`src/rtl/div_24x12_seq_if.sv`:
```
// Handshake and result bundle for the 24/12 sequential divider.
// The master side issues operands with a start pulse; the slave side
// (the divider) reports busy/done and holds the results.
interface div_if;
  logic        start;
  logic [23:0] dividend;
  logic [11:0] divisor;
  logic        busy;
  logic        done;
  logic [23:0] quotient;
  logic [11:0] remainder;
  logic        dbz;

  modport master (
    output start, dividend, divisor,
    input  busy, done, quotient, remainder, dbz
  );

  modport slave (
    input  start, dividend, divisor,
    output busy, done, quotient, remainder, dbz
  );
endinterface

```
`src/rtl/div_24x12_seq.sv`:
```
// Sequential restoring divider: 24-bit unsigned dividend by 12-bit unsigned
// divisor, one quotient bit per clock, MSB first. A zero divisor skips the
// iteration and reports all-ones quotient with the dbz flag set.
module div_24x12_seq (
  input  logic   clk,
  input  logic   rst,
  div_if.slave   bus
);

  typedef enum logic [1:0] {
    IDLE = 2'd0,
    RUN  = 2'd1,
    DONE = 2'd2
  } state_t;

  state_t      state_reg;
  logic [4:0]  cnt_reg;
  // Dividend shifts out at the MSB while quotient bits shift in at the LSB,
  // so after 24 steps this register holds the full quotient.
  logic [23:0] work_reg;
  logic [11:0] dvs_reg;
  logic [11:0] rem_reg;
  logic [23:0] quo_reg;
  logic [11:0] rem_out_reg;
  logic        dbz_reg;
  logic        busy_reg;
  logic        done_reg;

  logic [12:0] partial;
  logic        fits;
  logic [11:0] rem_next;
  logic [23:0] work_next;

  // One restoring step: bring down the next dividend bit, subtract if it fits.
  // The partial remainder is below 2*divisor, so the difference fits 12 bits.
  always_comb begin
    partial   = {rem_reg, work_reg[23]};
    fits      = (partial >= {1'b0, dvs_reg});
    rem_next  = fits ? 12'(partial - {1'b0, dvs_reg}) : partial[11:0];
    work_next = {work_reg[22:0], fits};
  end

  // Control FSM, datapath iteration and registered result/status outputs.
  always_ff @(posedge clk or posedge rst) begin
    if (rst) begin
      state_reg   <= IDLE;
      cnt_reg     <= 5'd0;
      work_reg    <= 24'd0;
      dvs_reg     <= 12'd0;
      rem_reg     <= 12'd0;
      quo_reg     <= 24'd0;
      rem_out_reg <= 12'd0;
      dbz_reg     <= 1'b0;
      busy_reg    <= 1'b0;
      done_reg    <= 1'b0;
    end else begin
      case (state_reg)
        IDLE, DONE: begin
          busy_reg <= 1'b0;
          done_reg <= 1'b0;
          if (bus.start) begin
            work_reg <= bus.dividend;
            dvs_reg  <= bus.divisor;
            rem_reg  <= 12'd0;
            dbz_reg  <= 1'b0;
            if (bus.divisor != 12'd0) begin
              state_reg <= RUN;
              cnt_reg   <= 5'd23;
              busy_reg  <= 1'b1;
            end else begin
              // No iteration needed: results are defined directly.
              state_reg   <= DONE;
              done_reg    <= 1'b1;
              quo_reg     <= 24'hFFFFFF;
              rem_out_reg <= bus.dividend[11:0];
              dbz_reg     <= 1'b1;
            end
          end else begin
            state_reg <= IDLE;
          end
        end

        RUN: begin
          // start is deliberately not looked at here.
          work_reg <= work_next;
          rem_reg  <= rem_next;
          if (cnt_reg == 5'd0) begin
            state_reg   <= DONE;
            busy_reg    <= 1'b0;
            done_reg    <= 1'b1;
            quo_reg     <= work_next;
            rem_out_reg <= rem_next;
          end else begin
            cnt_reg <= cnt_reg - 5'd1;
          end
        end

        default: begin
          state_reg <= IDLE;
          busy_reg  <= 1'b0;
          done_reg  <= 1'b0;
        end
      endcase
    end
  end

  assign bus.busy      = busy_reg;
  assign bus.done      = done_reg;
  assign bus.quotient  = quo_reg;
  assign bus.remainder = rem_out_reg;
  assign bus.dbz       = dbz_reg;

endmodule
```
`src/flat_wrapper.sv`:
```
// flat-port wrapper written by rule: the top's interface ports become plain ports
module div_24x12_seq_flat 
  (clk, rst, bus_start, bus_dividend, bus_divisor, bus_busy, bus_done, bus_quotient, bus_remainder, bus_dbz);
  div_if bus_i ();
  input  logic clk;
  input  logic rst;
  input wire logic [$bits(bus_i.start)-1:0] bus_start;
  input wire logic [$bits(bus_i.dividend)-1:0] bus_dividend;
  input wire logic [$bits(bus_i.divisor)-1:0] bus_divisor;
  output wire logic [$bits(bus_i.busy)-1:0] bus_busy;
  output wire logic [$bits(bus_i.done)-1:0] bus_done;
  output wire logic [$bits(bus_i.quotient)-1:0] bus_quotient;
  output wire logic [$bits(bus_i.remainder)-1:0] bus_remainder;
  output wire logic [$bits(bus_i.dbz)-1:0] bus_dbz;
  assign bus_i.start = bus_start;
  assign bus_i.dividend = bus_dividend;
  assign bus_i.divisor = bus_divisor;
  assign bus_busy = bus_i.busy;
  assign bus_done = bus_i.done;
  assign bus_quotient = bus_i.quotient;
  assign bus_remainder = bus_i.remainder;
  assign bus_dbz = bus_i.dbz;
  div_24x12_seq u_core (.clk(clk), .rst(rst), .bus(bus_i));
endmodule
```
`config.mk`:
```
export PLATFORM = ihp-sg13g2
export DESIGN_NAME = div_24x12_seq_flat
export DESIGN_NICKNAME = d
export VERILOG_FILES = /design/src/rtl/div_24x12_seq_if.sv /design/src/rtl/div_24x12_seq.sv /design/src/flat_wrapper.sv
export SDC_FILE = /design/constraint.sdc
export NUM_CORES = 1
export LEC_CHECK = 0
export BUFFER_PORTS_ARGS = -buffer_cell sg13g2_buf_2
export CAP_MARGIN = 5
export CORE_MARGIN = 30
export CORE_UTILIZATION = 50
export DETAILED_ROUTE_END_ITERATION = 7
export GPL_TIMING_DRIVEN = 1
export PLACE_DENSITY = 0.73
export SYNTH_ARGS = -nofsm -noshare
export SYNTH_HDL_FRONTEND = slang
export SYNTH_SLANG_ARGS = --single-unit
```
`constraint.sdc`:
```
create_clock -name clk -period 3.1 [get_ports clk]
set_input_delay 0.62 -clock clk [delete_from_list [all_inputs] [get_ports clk]]
set_output_delay 0.62 -clock clk [all_outputs]
set_load 0.01 [all_outputs]
```
* After elaboration in Yosys (flattened, before gate mapping)
Index checks and enable logic that the tools add are counted.
** Word-level totals
- Register bits after elaboration :: 94
- Latch bits :: 0
- RAM bits :: 0
- ROM bits :: 0
- Input port bits :: 39
- Output and inout bits :: 39
- Word-level logic and storage cells :: 58
- Memories kept :: 0
** Operators by class
- Add/sub/neg operators :: 2
- $mul :: 0
- Div/mod/pow operators :: 0
- Magnitude comparators :: 1
- Eq/ne operators :: 7
- Shifts and indexed selects :: 0
- Muxes and demuxes :: 29
- Bitwise gates (word level) :: 0
- Reductions and logical operators :: 9
** Operators by type and width (count)
- $mux 24 :: 4
- $pmux 24 s2 :: 2
- $mux 12 :: 5
- $pmux 12 s2 :: 2
- $mux 5 :: 3
- $ge 13x12->1 :: 1
- $reduce_bool 12->1 :: 1
- $sub 12x12->12 :: 1
- $pmux 5 s2 :: 1
- $reduce_and 4->1 :: 2
- $mux 1 :: 6
- $mux 2 :: 3
- $ne 2x2->1 const B :: 3
- $logic_not 5->1 :: 1
- $sub 5x1->5 const B :: 1
- $ne 2x1->1 const B :: 2
- $pmux 1 s2 :: 2
- $pmux 2 s2 :: 1
- $reduce_and 2->1 :: 2
- $eq 2x1->1 const B :: 1
- $eq 2x2->1 const B :: 1
- $logic_not 2->1 :: 1
- $reduce_bool 2->1 :: 1
- $reduce_or 2->1 :: 1

* Logic depth before layout (Yosys ltp)
Gate-level depths: netlist of the first run.
- Word-level depth :: 4
- Gate-level depth with buffers :: 13
- Depth with buffers taken out :: 9

* Worst setup path after synthesis of the first run
No wires, ideal clock.
- Kind :: input to register
- Start :: in bus_divisor[5]
- End :: reg u_core.rem_out_reg[1], in the netlist u_core.bus.remainder[1]
- Setup time :: 0.128 ns
- Arrival :: 1.567 ns
- Data required time :: 2.972 ns
- Path slack :: 1.405 ns
- Cell stages on the path :: 10
- Path buffers :: 2
- Cell sequence :: nor4_1 > nand3_1 > or2_1 > and2_1 > buf_2 > inv_1 > buf_2 > and3_1 > a21oi_1 > o21ai_1
** On the way
- Word-level cells in the longest chain between the ends :: 3
** Ends and longest elaborated chain
- start, declared :: RTL line flat_wrapper.sv:9 : input wire logic [$bits(bus_i.divisor)-1:0] bus_divisor;
- $reduce_bool 12->1 :: RTL line div_24x12_seq.sv:66 : if (bus.divisor != 12'd0) begin
- $ne 2x2->1 (no line)
- $reduce_and 4->1 (no line)
- end signal, assigned :: RTL line div_24x12_seq.sv:75 : rem_out_reg <= bus.dividend[11:0];
- end signal, assigned :: RTL line div_24x12_seq.sv:92 : rem_out_reg <= rem_next;
- end, declared :: RTL line div_24x12_seq.sv:24 : logic [11:0] rem_out_reg;
Every way passes these cells.
A chain may end at the register's enable or synchronous reset.

* Worst setup path in the final report of the first run
- Start :: reg u_core.dvs_reg[1]
- End :: reg u_core.rem_out_reg[4], in the netlist u_core.bus.remainder[4]
** On the way
- Word-level cells in the longest chain between the ends :: 4
- Elaborated cells on any way between the ends :: 5
- Classes of those cells :: 1 x add/sub; 1 x order compare; 3 x mux
** Ends and longest elaborated chain
- start, declared :: RTL line div_24x12_seq.sv:21 : logic [11:0] dvs_reg;
- start signal, assigned :: RTL line div_24x12_seq.sv:63 : dvs_reg <= bus.divisor;
- $sub 12x12->12 or $ge 13x12->1 (tied branches) :: RTL line div_24x12_seq.sv:39, div_24x12_seq.sv:38
- $mux 12 (*) :: RTL line div_24x12_seq.sv:39 : rem_next = fits ? 12'(partial - {1'b0, dvs_reg}) : partial[11:0];
- $mux 12 (*) :: RTL line div_24x12_seq.sv:87 : if (cnt_reg == 5'd0) begin
- $pmux 12 s2 (*) :: RTL line div_24x12_seq.sv:57 : case (state_reg)
Every way passes the cells marked *; elsewhere a longest branch is shown, timed or not. The select of a mux whose other input is x is not followed.

==> metrics.txt, run 1 <==
P&R area growth vs syn 12.24%; Clock power frac 13.0%; Setup crit start u_core.dvs_reg[1]; WL/cell 26.22 um; Slew headroom 83.85%; max-fanout violation count 1; IO Port Bufs 77; DRC errors left 0; Die W 193.0 um; GR Util All Layers 6.371%; # IOs 78; P_int 3588 uW; RSZ-0062 raised after global routing no; VDD IR-drop max 6.889 mV; DRT Pass-1 Iters 4; post-route insts no fill 672; sw power 1665 uW; initial drt markers 240; Core Region 0.01753 mm2; Root Buffer Master buf_4; vias per cell 6.241; power share of the combinational group 37.8%; Yosys cell types 35; max-slew violations 0; cell taking the most area after synthesis dfrbpq_1; antenna violations before repair 0; Die Y 193.0 um; status finished, violations left; row count 35; slowest cell delay on critical path 0.23 ns; flops & latches, synth 92; sequential area share after synthesis 51.00%; share of the synthesized area in the top cell type 51.00%; setup bufs post-CTS 0; Slowest-stage cell, CP a221oi_1; nets@finish 709; CTS Hold Buffers Added 0; Final min period 1.987 ns; Net Sw Frac 31.69%; H-tree Lvls 4; number of instances in the placed design 651; worst r2r dst u_core.bus.remainder[4]; flop-to-flop setup slack 1.11 ns; violated checks fanout limit; hold_sp u_core.bus.quotient[3]; Max Clock Skew 0.004586 ns; grt ovf 0; routed via count 4194; critical path required time 3.31 ns; global-route wire length before repair 26960 um; GP Congestion 0.5240; final setup violation count 0; CTS tree done; Peak Freq 503.2 MHz; Critical Path AT 2.19 ns; Starting Density 50.42%; clock sinks 92; Pleak 0.5278 uW; HPWL Detailed 14210 um; share of cells above drive strength 1 15.18%; r2r worst-path depth 10; PD cells 529.5 mW/mm2; Max Cap Viol 0; Filler cells 967; Worst-Margin Slew 0.4049 ns; Top FF cell, synth dfrbpq_1; CTS Buf Count 17; die area 0.03723 mm2; largest net degree at the start of global routing 17; CP most frequent cell a221oi_1; CP cell instances nand2b_2 > a221oi_1 > a21o_2 > nand2_2 > a221oi_1 > nand2b_1 > buf_1 > nand4_1 > xor2_1 > o21ai_1; tap cells 0; Post-Syn Nets 602; r2r startpoint u_core.dvs_reg[1]; Synth area leaders dfrbpq_1 51%, o21ai_1 9.0%, nand2_1 5.7%; Tcrit/Tclk final 64.10%; CP endpoint u_core.bus.remainder[4]; # resized after CTS 0; CP endpoint kind flop; final count of hold timing violations 0; Skew-Pair Late Insertion Delay 0.34 ns; Routed Antenna Nets 0; Synth Instances 563; worst-case clock buffer depth 2; ant diodes 0; crit path launch type flop; Total Neg Setup Slack 0 ns; type of the worst min-delay path flop to flop; Flop pwr share 49.3%; Yosys warning count 1; Synth Cell Area 0.008838 mm2; number of global-route vias before repair 4127; syn avg cell area 15.70 um2; critical path class flop to flop; Post-Route WL 17620 um; Clock transition at path regs 0.03 ns; CP max FO 8
-- worst max-delay path: cells and delay by family, from the launching register on --
| kind | cells | cell delay (ns) |
|---|---|---|
| buf+inv | 1 | 0.19 |
| compound gates | 4 | 0.70 |
| simple gates | 4 | 0.60 |
| xor+xnor | 1 | 0.14 |
| flops | 1 | 0.22 |
-- power by group through the flow --
stage | Combinational, uW | Sequential (uW) | Clock (uW)
after floorplan | 1530 | 2570 | 0
after global placement | 1920 | 2590 | 0
after detailed placement | 1970 | 2610 | 0
after CTS | 1990 | 2590 | 692
after global routing | 2210 | 2630 | 733
final | 1980 | 2590 | 681
-- cells in the final DEF, fill, tap and decap left out, types with 12 or more instances in the layout --
master	instances
a22oi_1	26
dfrbpq_1	92
buf_1	53
nand2_1	69
inv_1	66
buf_2	78
o21ai_1	88
nand2b_1	12
nand4_1	12
nor2b_1	15
nand3_1	22
a21oi_1	22
nor2_1	16
buf_8	16
-- per-layer routing --
layer / vias to the layer above / routed length, um / track usage, %
Metal1: 2192 / - / -
Metal2: 1883 / 9199 / 15.76
Metal3: 119 / 7912 / 10.27
Metal4: 0 / 508 / 0.04826
Metal5: - / 0 / 0
-- cells by family (layout without fill, tap and decap cells) --
| family | count (synthesis) | in the layout | synth area share, % |
|---|---|---|---|
| and+or+nand+nor | 190 | 190 | 19.07 |
| muxes | 10 | 10 | 2.053 |
| AOI/OAI and AO/OA | 151 | 151 | 16.78 |
| DFF | 92 | 92 | 51.00 |
| xor gates and xnor gates | 15 | 15 | 2.464 |
| buffers and inverters | 105 | 214 | 8.623 |
-- worst min-delay path by stage --
stage | end | cells after the start
final | u_core.bus.quotient[3] | 2
after global routing | u_core.bus.quotient[22] | 2
after CTS | u_core.bus.quotient[23] | 2
after detailed placement | u_core.bus.quotient[23] | 2
after global placement | u_core.bus.quotient[13] | 2
after floorplan | u_core.cnt_reg[2] | 1
-- Yosys cell counts, types with 3 or more instances --
cell and number:
a21o_1 8, a21oi_1 22, a221oi_1 6, a22oi_1 26
and2_1 5, and3_1 9, buf_1 31, buf_2 6
buf_8 3, dfrbpq_1 92, inv_1 62, mux2_1 10
nand2_1 69, nand2_2 3, nand2b_1 12, nand3_1 22
nand4_1 12, nor2_1 16, nor2b_1 15, nor3_1 7
nor4_1 5, o21ai_1 88, or2_1 4, or4_1 3
xnor2_1 9, xor2_1 6
-- through the flow --
stage          utilization [%]  hold slack (ns)  worst slack, ns  instance area [um2]  power, uW
6_report                 56.59           0.2851            1.113                 9919       5253
5_1_grt                  56.59           0.3002           0.9614                 9919       5579
4_1_cts                  56.59           0.2872            1.136                 9919       5270
3_5_place_dp             54.23           0.2762           0.8891                 9506       4580
3_3_place_gp             54.23           0.2732           0.9572                 9506       4516
2_1_floorplan                -           0.2599           0.6839                 8838       4102
-- layout make-up --
type                       instances  area (um2)  share of cell area, %
sequential                        92        4507                  45.44
multi-input combinational        366        3569                  35.98
timing repair buffer             131        1092                  11.01
clock buffer                      17       391.9                  3.951
inverter                          62       337.5                  3.402
clock inverter                     4       21.77                 0.2195
No activity file was read; power rests on OpenSTA's default activity.
==> run 2, diff against run 1 <==
--- a/config.mk
+++ b/config.mk
@@ -11,7 +11,7 @@
 export CORE_UTILIZATION = 50
 export DETAILED_ROUTE_END_ITERATION = 7
 export GPL_TIMING_DRIVEN = 1
-export PLACE_DENSITY = 0.73
+export PLACE_DENSITY = 0.76
 export SYNTH_ARGS = -nofsm -noshare
 export SYNTH_HDL_FRONTEND = slang
 export SYNTH_SLANG_ARGS = --single-unit
==> constraint.sdc (replaced) <==
create_clock -name clk -period 1.81 [get_ports clk]
set_input_delay 0.362 -clock clk [delete_from_list [all_inputs] [get_ports clk]]
set_output_delay 0.362 -clock clk [all_outputs]
set_load 0.01 [all_outputs]
==> run 2 against run 1 <==
The run still ends with fanout limit unresolved. Worst hold slack worse by 0.092 ns. Wire length up 5.9%. Critical path depth is the same. Clock power increased by 73%.
==> metrics.txt, run 2 (synthesis gave the netlist of run 1 again) <==
Core Region 0.01753 mm2 (unchanged); Post-Route WL 18660 um (+5.9%); critical path class flop to flop; Max Cap Viol 0 (unchanged); initial drt markers 287 (+20%); Worst-Margin Slew 0.2981 ns (-0.1068 ns); Setup WS pre-CTS 0.04920 ns (-0.8399 ns); Total Neg Setup Slack 0 ns (unchanged); type of the worst min-delay path input pin to flop; wl on Metal2 9825 um (+6.8%); Metal3 WL 8190 um (+3.5%); violated checks fanout limit; CTS tree done; Pleak 0.5093 uW (-3.5%); antenna violations before repair 0 (unchanged); Max Clock Skew 0.008509 ns (+0.003923 ns); largest net degree at the start of global routing 17 (unchanged); Die Y 193.0 um (unchanged); Final min period 1.774 ns (-0.2131 ns); H-tree Lvls 4 (unchanged); CP endpoint kind flop; row count 35 (unchanged); Metal4 routed WL 602 um (+19%); routed via count 4408 (+5.1%); Starting Density 50.42% (unchanged); Skew-Pair Late Insertion Delay 0.34 ns (about the same); WL/cell 26.39 um (+0.65%); Critical Path AT 1.98 ns (-0.21 ns); final setup violation count 0 (unchanged); CTS Buf Count 17 (unchanged); clock sinks 92 (unchanged); max-slew violations 0 (unchanged); global-route wire length before repair 28020 um (+3.9%); Peak Freq 563.7 MHz (+12%); RSZ-0062 raised after global routing yes; GP Congestion 0.5112 (-2.4%); GR Util All Layers 6.564% (+0.19 points); grt ovf 0 (unchanged); die area 0.03723 mm2 (unchanged); crit path launch type flop; max-fanout violation count 1 (unchanged); status finished, violations left; IO Port Bufs 77 (unchanged); Die W 193.0 um (unchanged); Root Buffer Master buf_4; Slew headroom 88.11% (+4.3 points); ant diodes 0 (unchanged); Tcrit/Tclk final 98.01% (+34 points); critical path required time 2.02 ns (-1.29 ns); most frequent cells in the layout 88 x o21ai_1, 88 x dfrbpq_1, 82 x buf_2; Routed Antenna Nets 0 (unchanged); PD cells 914.5 mW/mm2 (+73%); worst setup margin 0.03593 ns (-1.077 ns); tap cells 0 (unchanged); VDD IR-drop max 17.61 mV (+160%); P&R area growth vs syn 16.44%; DRC errors left 0 (unchanged); HPWL Detailed 14670 um (+3.2%); flop-to-flop setup slack 0.04 ns (-1.08 ns); final count of hold timing violations 0 (unchanged); vias per cell 6.235 (-0.10%); share of cells above drive strength 1 17.26% (+2.1 points); # IOs 78 (unchanged); CP max FO 4 (-4); worst-case clock buffer depth 2 (unchanged); nets@finish 744 (+4.9%); Clock transition at path regs 0.04 ns (about the same); number of global-route vias before repair 4306 (+4.3%); DRT Pass-1 Iters 5 (+1)
## run 2: layout make-up
| type | count | area [um2] |
|---|---|---|
| Multi-Input combinational cell | 366 | 3605 |
| Clock buffer | 17 | 391.9 |
| Sequential cell | 92 | 4514 |
| Clock inverter | 4 | 21.77 |
| Timing Repair Buffer | 166 | 1417 |
| Fill cell | 940 | 7236 |
| Inverter | 62 | 341.1 |
## run 2: power breakdown
| part | switching [uW] | internal (uW) | total [uW] |
|---|---|---|---|
| logic | 2130 | 1670 | 3800 |
| clock network | 504 | 674 | 1180 |
| registers | 379 | 4060 | 4440 |
| total | 3010 | 6400 | 9410 |
## run 2: timing repair
| action | in CTS | in global routing |
|---|---|---|
| setup buffers | 0 | 18 |
| hold buffers | 0 | 0 |
| setup endpoints to repair | 0 | 21 |
| gates resized for setup | 0 | 17 |
## run 2: final timing paths
path                                          from                 endpoint  depth (start not counted)
max                              u_core.dvs_reg[1]        u_core.rem_reg[4]                         10
min                                bus_divisor[11]       u_core.dvs_reg[11]                          3
max reg2reg                      u_core.dvs_reg[1]        u_core.rem_reg[4]                         10
min reg2reg                u_core.bus.quotient[17]  u_core.bus.quotient[17]                          2
max in group asynchronous                      rst      u_core.state_reg[0]                          4
min in group asynchronous                      rst       u_core.work_reg[1]                          2
## run 2: metrics by stage
step	hold WS, ns	power [uW]	std cells	util, %	cell area [um2]
4_1_cts	0.1771	9111	689	57.47	10070
3_5_place_dp	0.2764	7923	668	55.11	9660
2_1_floorplan	0.2599	7016	563	-	8840
5_1_grt	0.1756	9967	707	58.72	10290
3_3_place_gp	0.2712	7770	668	55.11	9660
6_report	0.1927	9412	707	58.72	10290
## run 2: routing by layer
metal   vias to the layer above  share of wire (%)  global-route usage, %
Metal3                      133                 44                  10.21
Metal5                        -               0.21                      0
Metal2                     2004                 53                  16.72
Metal1                     2265                  -                      -
Metal4                        6                3.2                0.03620
## run 2: worst max-delay path, cell delays in order, from the launching register on
cell	delay, ns
dfrbpq_2	0.19
nand2b_2	0.11
a221oi_1	0.17
a21o_2	0.18
nand2_2	0.06
a221oi_1	0.25
nand2b_2	0.20
buf_2	0.10
nand4_1	0.10
xor2_1	0.19
o21ai_1	0.11
==> run 3, diff against run 2 <==
--- a/config.mk
+++ b/config.mk
@@ -5,13 +5,13 @@
 export SDC_FILE = /design/constraint.sdc
 export NUM_CORES = 1
 export LEC_CHECK = 0
-export BUFFER_PORTS_ARGS = -buffer_cell sg13g2_buf_2
 export CAP_MARGIN = 5
 export CORE_MARGIN = 30
 export CORE_UTILIZATION = 50
 export DETAILED_ROUTE_END_ITERATION = 7
+export DONT_BUFFER_PORTS = 1
 export GPL_TIMING_DRIVEN = 1
-export PLACE_DENSITY = 0.76
+export PLACE_DENSITY = 0.7
 export SYNTH_ARGS = -nofsm -noshare
 export SYNTH_HDL_FRONTEND = slang
 export SYNTH_SLANG_ARGS = --single-unit
==> run 3 against run 2 <==
The flow still finishes with violations (fanout limit). Worst hold slack worse by 0.072 ns. Design area is 7.7% lower. Clock skew is 0.0028 ns lower.
==> metrics.txt, run 3 (synthesis gave the netlist of run 1 again) <==
vias per cell 6.482 (+4.0%); type of the worst min-delay path input pin to flop; critical path required time 2.01 ns (about the same); IO Port Bufs 0 (-100%); nets@finish 662 (-11%); max-slew violations 0 (unchanged); GP Congestion 0.5250 (+2.7%); Hold Slack 0.1212 ns (-0.07157 ns); WL/cell 27.99 um (+6.1%); worst-case clock buffer depth 2 (unchanged); CTS Hold Buffers Added 0 (unchanged); status finished, violations left; GR Util All Layers 6.196% (-0.37 points); design area 0.009502 mm2 (-7.7%); Routed Antenna Nets 0 (unchanged); ant diodes 0 (unchanged); DRT Pass-1 Iters 5 (unchanged); multi-input logic area 0.003580 mm2 (-0.70%); Root Buffer Master buf_4; die area 0.03723 mm2 (unchanged); most common cell after layout, fill and taps aside dfrbpq_1; worst setup margin 0.07004 ns (+0.03411 ns); violated checks fanout limit; PD cells 946.8 mW/mm2 (+3.5%); # IOs 78 (unchanged); Final min period 1.740 ns (-0.03411 ns); Slew headroom 88.56% (+0.45 points); CTS Buf Count 17 (unchanged); Max Clock Skew 0.005682 ns (-0.002826 ns); global-route wire length before repair 26240 um (-6.4%); routed via count 4051 (-8.1%); share of cells above drive strength 1 6.400% (-11 points); Slowest-stage cell, CP o21ai_1; Setup WS pre-CTS 0.01448 ns (-0.03472 ns); tap cells 0 (unchanged); Max Cap Viol 0 (unchanged); antenna violations before repair 0 (unchanged); max-fanout violation count 1 (unchanged); CTS tree done; CP cell instances nand2b_2 > a221oi_1 > a21o_2 > nand2_2 > buf_1 > a221oi_1 > o21ai_1 > buf_2 > and3_1 > a22oi_1 > nand4_1; CP max FO 5 (+1); VDD IR-drop max 19.47 mV (+11%); Placed Instance Area 0.008905 mm2 (-7.8%); Pleak 0.5496 uW (+7.9%); flop-to-flop setup slack 0.07 ns (+0.03 ns); Die W 193.0 um (unchanged); Core Region 0.01753 mm2 (unchanged); clock sinks 92 (unchanged); initial drt markers 270 (-5.9%); number of global-route vias before repair 3894 (-9.6%); final count of hold timing violations 0 (unchanged); slowest cell delay on critical path 0.20 ns (-0.05 ns); CP most frequent cell a221oi_1; Worst-Margin Slew 0.2869 ns (-0.01122 ns); DRC errors left 0 (unchanged); row count 35 (unchanged); Clock transition at path regs 0.04 ns (about the same); Tcrit/Tclk final 96.13% (-1.9 points); H-tree Lvls 4 (unchanged); most frequent cells in the layout 89 x dfrbpq_1, 88 x o21ai_1, 75 x buf_1; Critical Path AT 1.94 ns (-0.04 ns); Starting Density 50.42% (unchanged); P&R area growth vs syn 7.514%; Die Y 193.0 um (unchanged); Sequential Area 0.004512 mm2 (about the same); HPWL Detailed 14000 um (-4.6%); critical path class flop to flop; RSZ-0062 raised after global routing yes; Filler cells 974 (+3.6%); Post-Route WL 17490 um (-6.2%); total power 8996 uW (-4.4%); Skew-Pair Late Insertion Delay 0.33 ns (about the same); final setup violation count 0 (unchanged); crit path launch type flop; grt ovf 0 (unchanged); CP endpoint kind flop; largest net degree at the start of global routing 17 (unchanged); Peak Freq 574.7 MHz (+2.0%)
## run 3: per-stage QoR
stage | std cells | utilization [%] | TNS [ns]
floorplan | 563 | - | 0
global placement | 584 | 50.81 | 0
detailed placement | 584 | 50.81 | 0
CTS | 605 | 53.17 | 0
global route | 625 | 54.21 | -0.1659
finish | 625 | 54.21 | 0
## run 3: path summary, 6_finish.rpt
| kind | startpoint | to | cells after the start |
|---|---|---|---|
| worst min register to register | u_core.rem_reg[2] | u_core.rem_reg[2] | 2 |
| worst max register to register | u_core.dvs_reg[1] | u_core.bus.remainder[9] | 11 |
| min in group asynchronous | rst | u_core.work_reg[9] | 1 |
| worst min-delay path | bus_divisor[3] | u_core.dvs_reg[3] | 2 |
| max in group asynchronous | rst | u_core.bus.remainder[5] | 4 |
| worst max-delay path | u_core.dvs_reg[1] | u_core.bus.remainder[9] | 11 |
## run 3: area by class of cell
type / count / share of cell area, %
clock inverter: 4 / 0.2291
inverter: 62 / 3.590
multi-input combinational: 366 / 37.67
timing repair buffer: 84 / 6.893
clock buffer: 17 / 4.124
sequential: 92 / 47.49
## run 3: where the power goes
part / internal [uW] / switching [uW] / total [uW]
Combinational: 1420 / 1830 / 3260
Sequential: 4060 / 507 / 4560
Clock: 673 / 502 / 1180
Total: 6150 / 2840 / 9000
## run 3: routing by layer
layer / global-route usage [%] / wire (um)
Metal5: 0 / 35
Metal4: 0 / 418
Metal2: 15.19 / 9106
Metal3: 10.13 / 7933
## run 3: timing repair
action                     4_1_cts  5_1_grt
setup endpoints to repair        0       21
gates resized for setup          0       11
setup buffers                    0       20
## run 3: critical path, delay by kind of cell, from the launching register on
family	cells	cell delay, ns
AO/OA/AOI/OAI	5	0.84
AND/OR/NAND/NOR	4	0.37
flip-flops	1	0.19
buffers and inverters	2	0.22
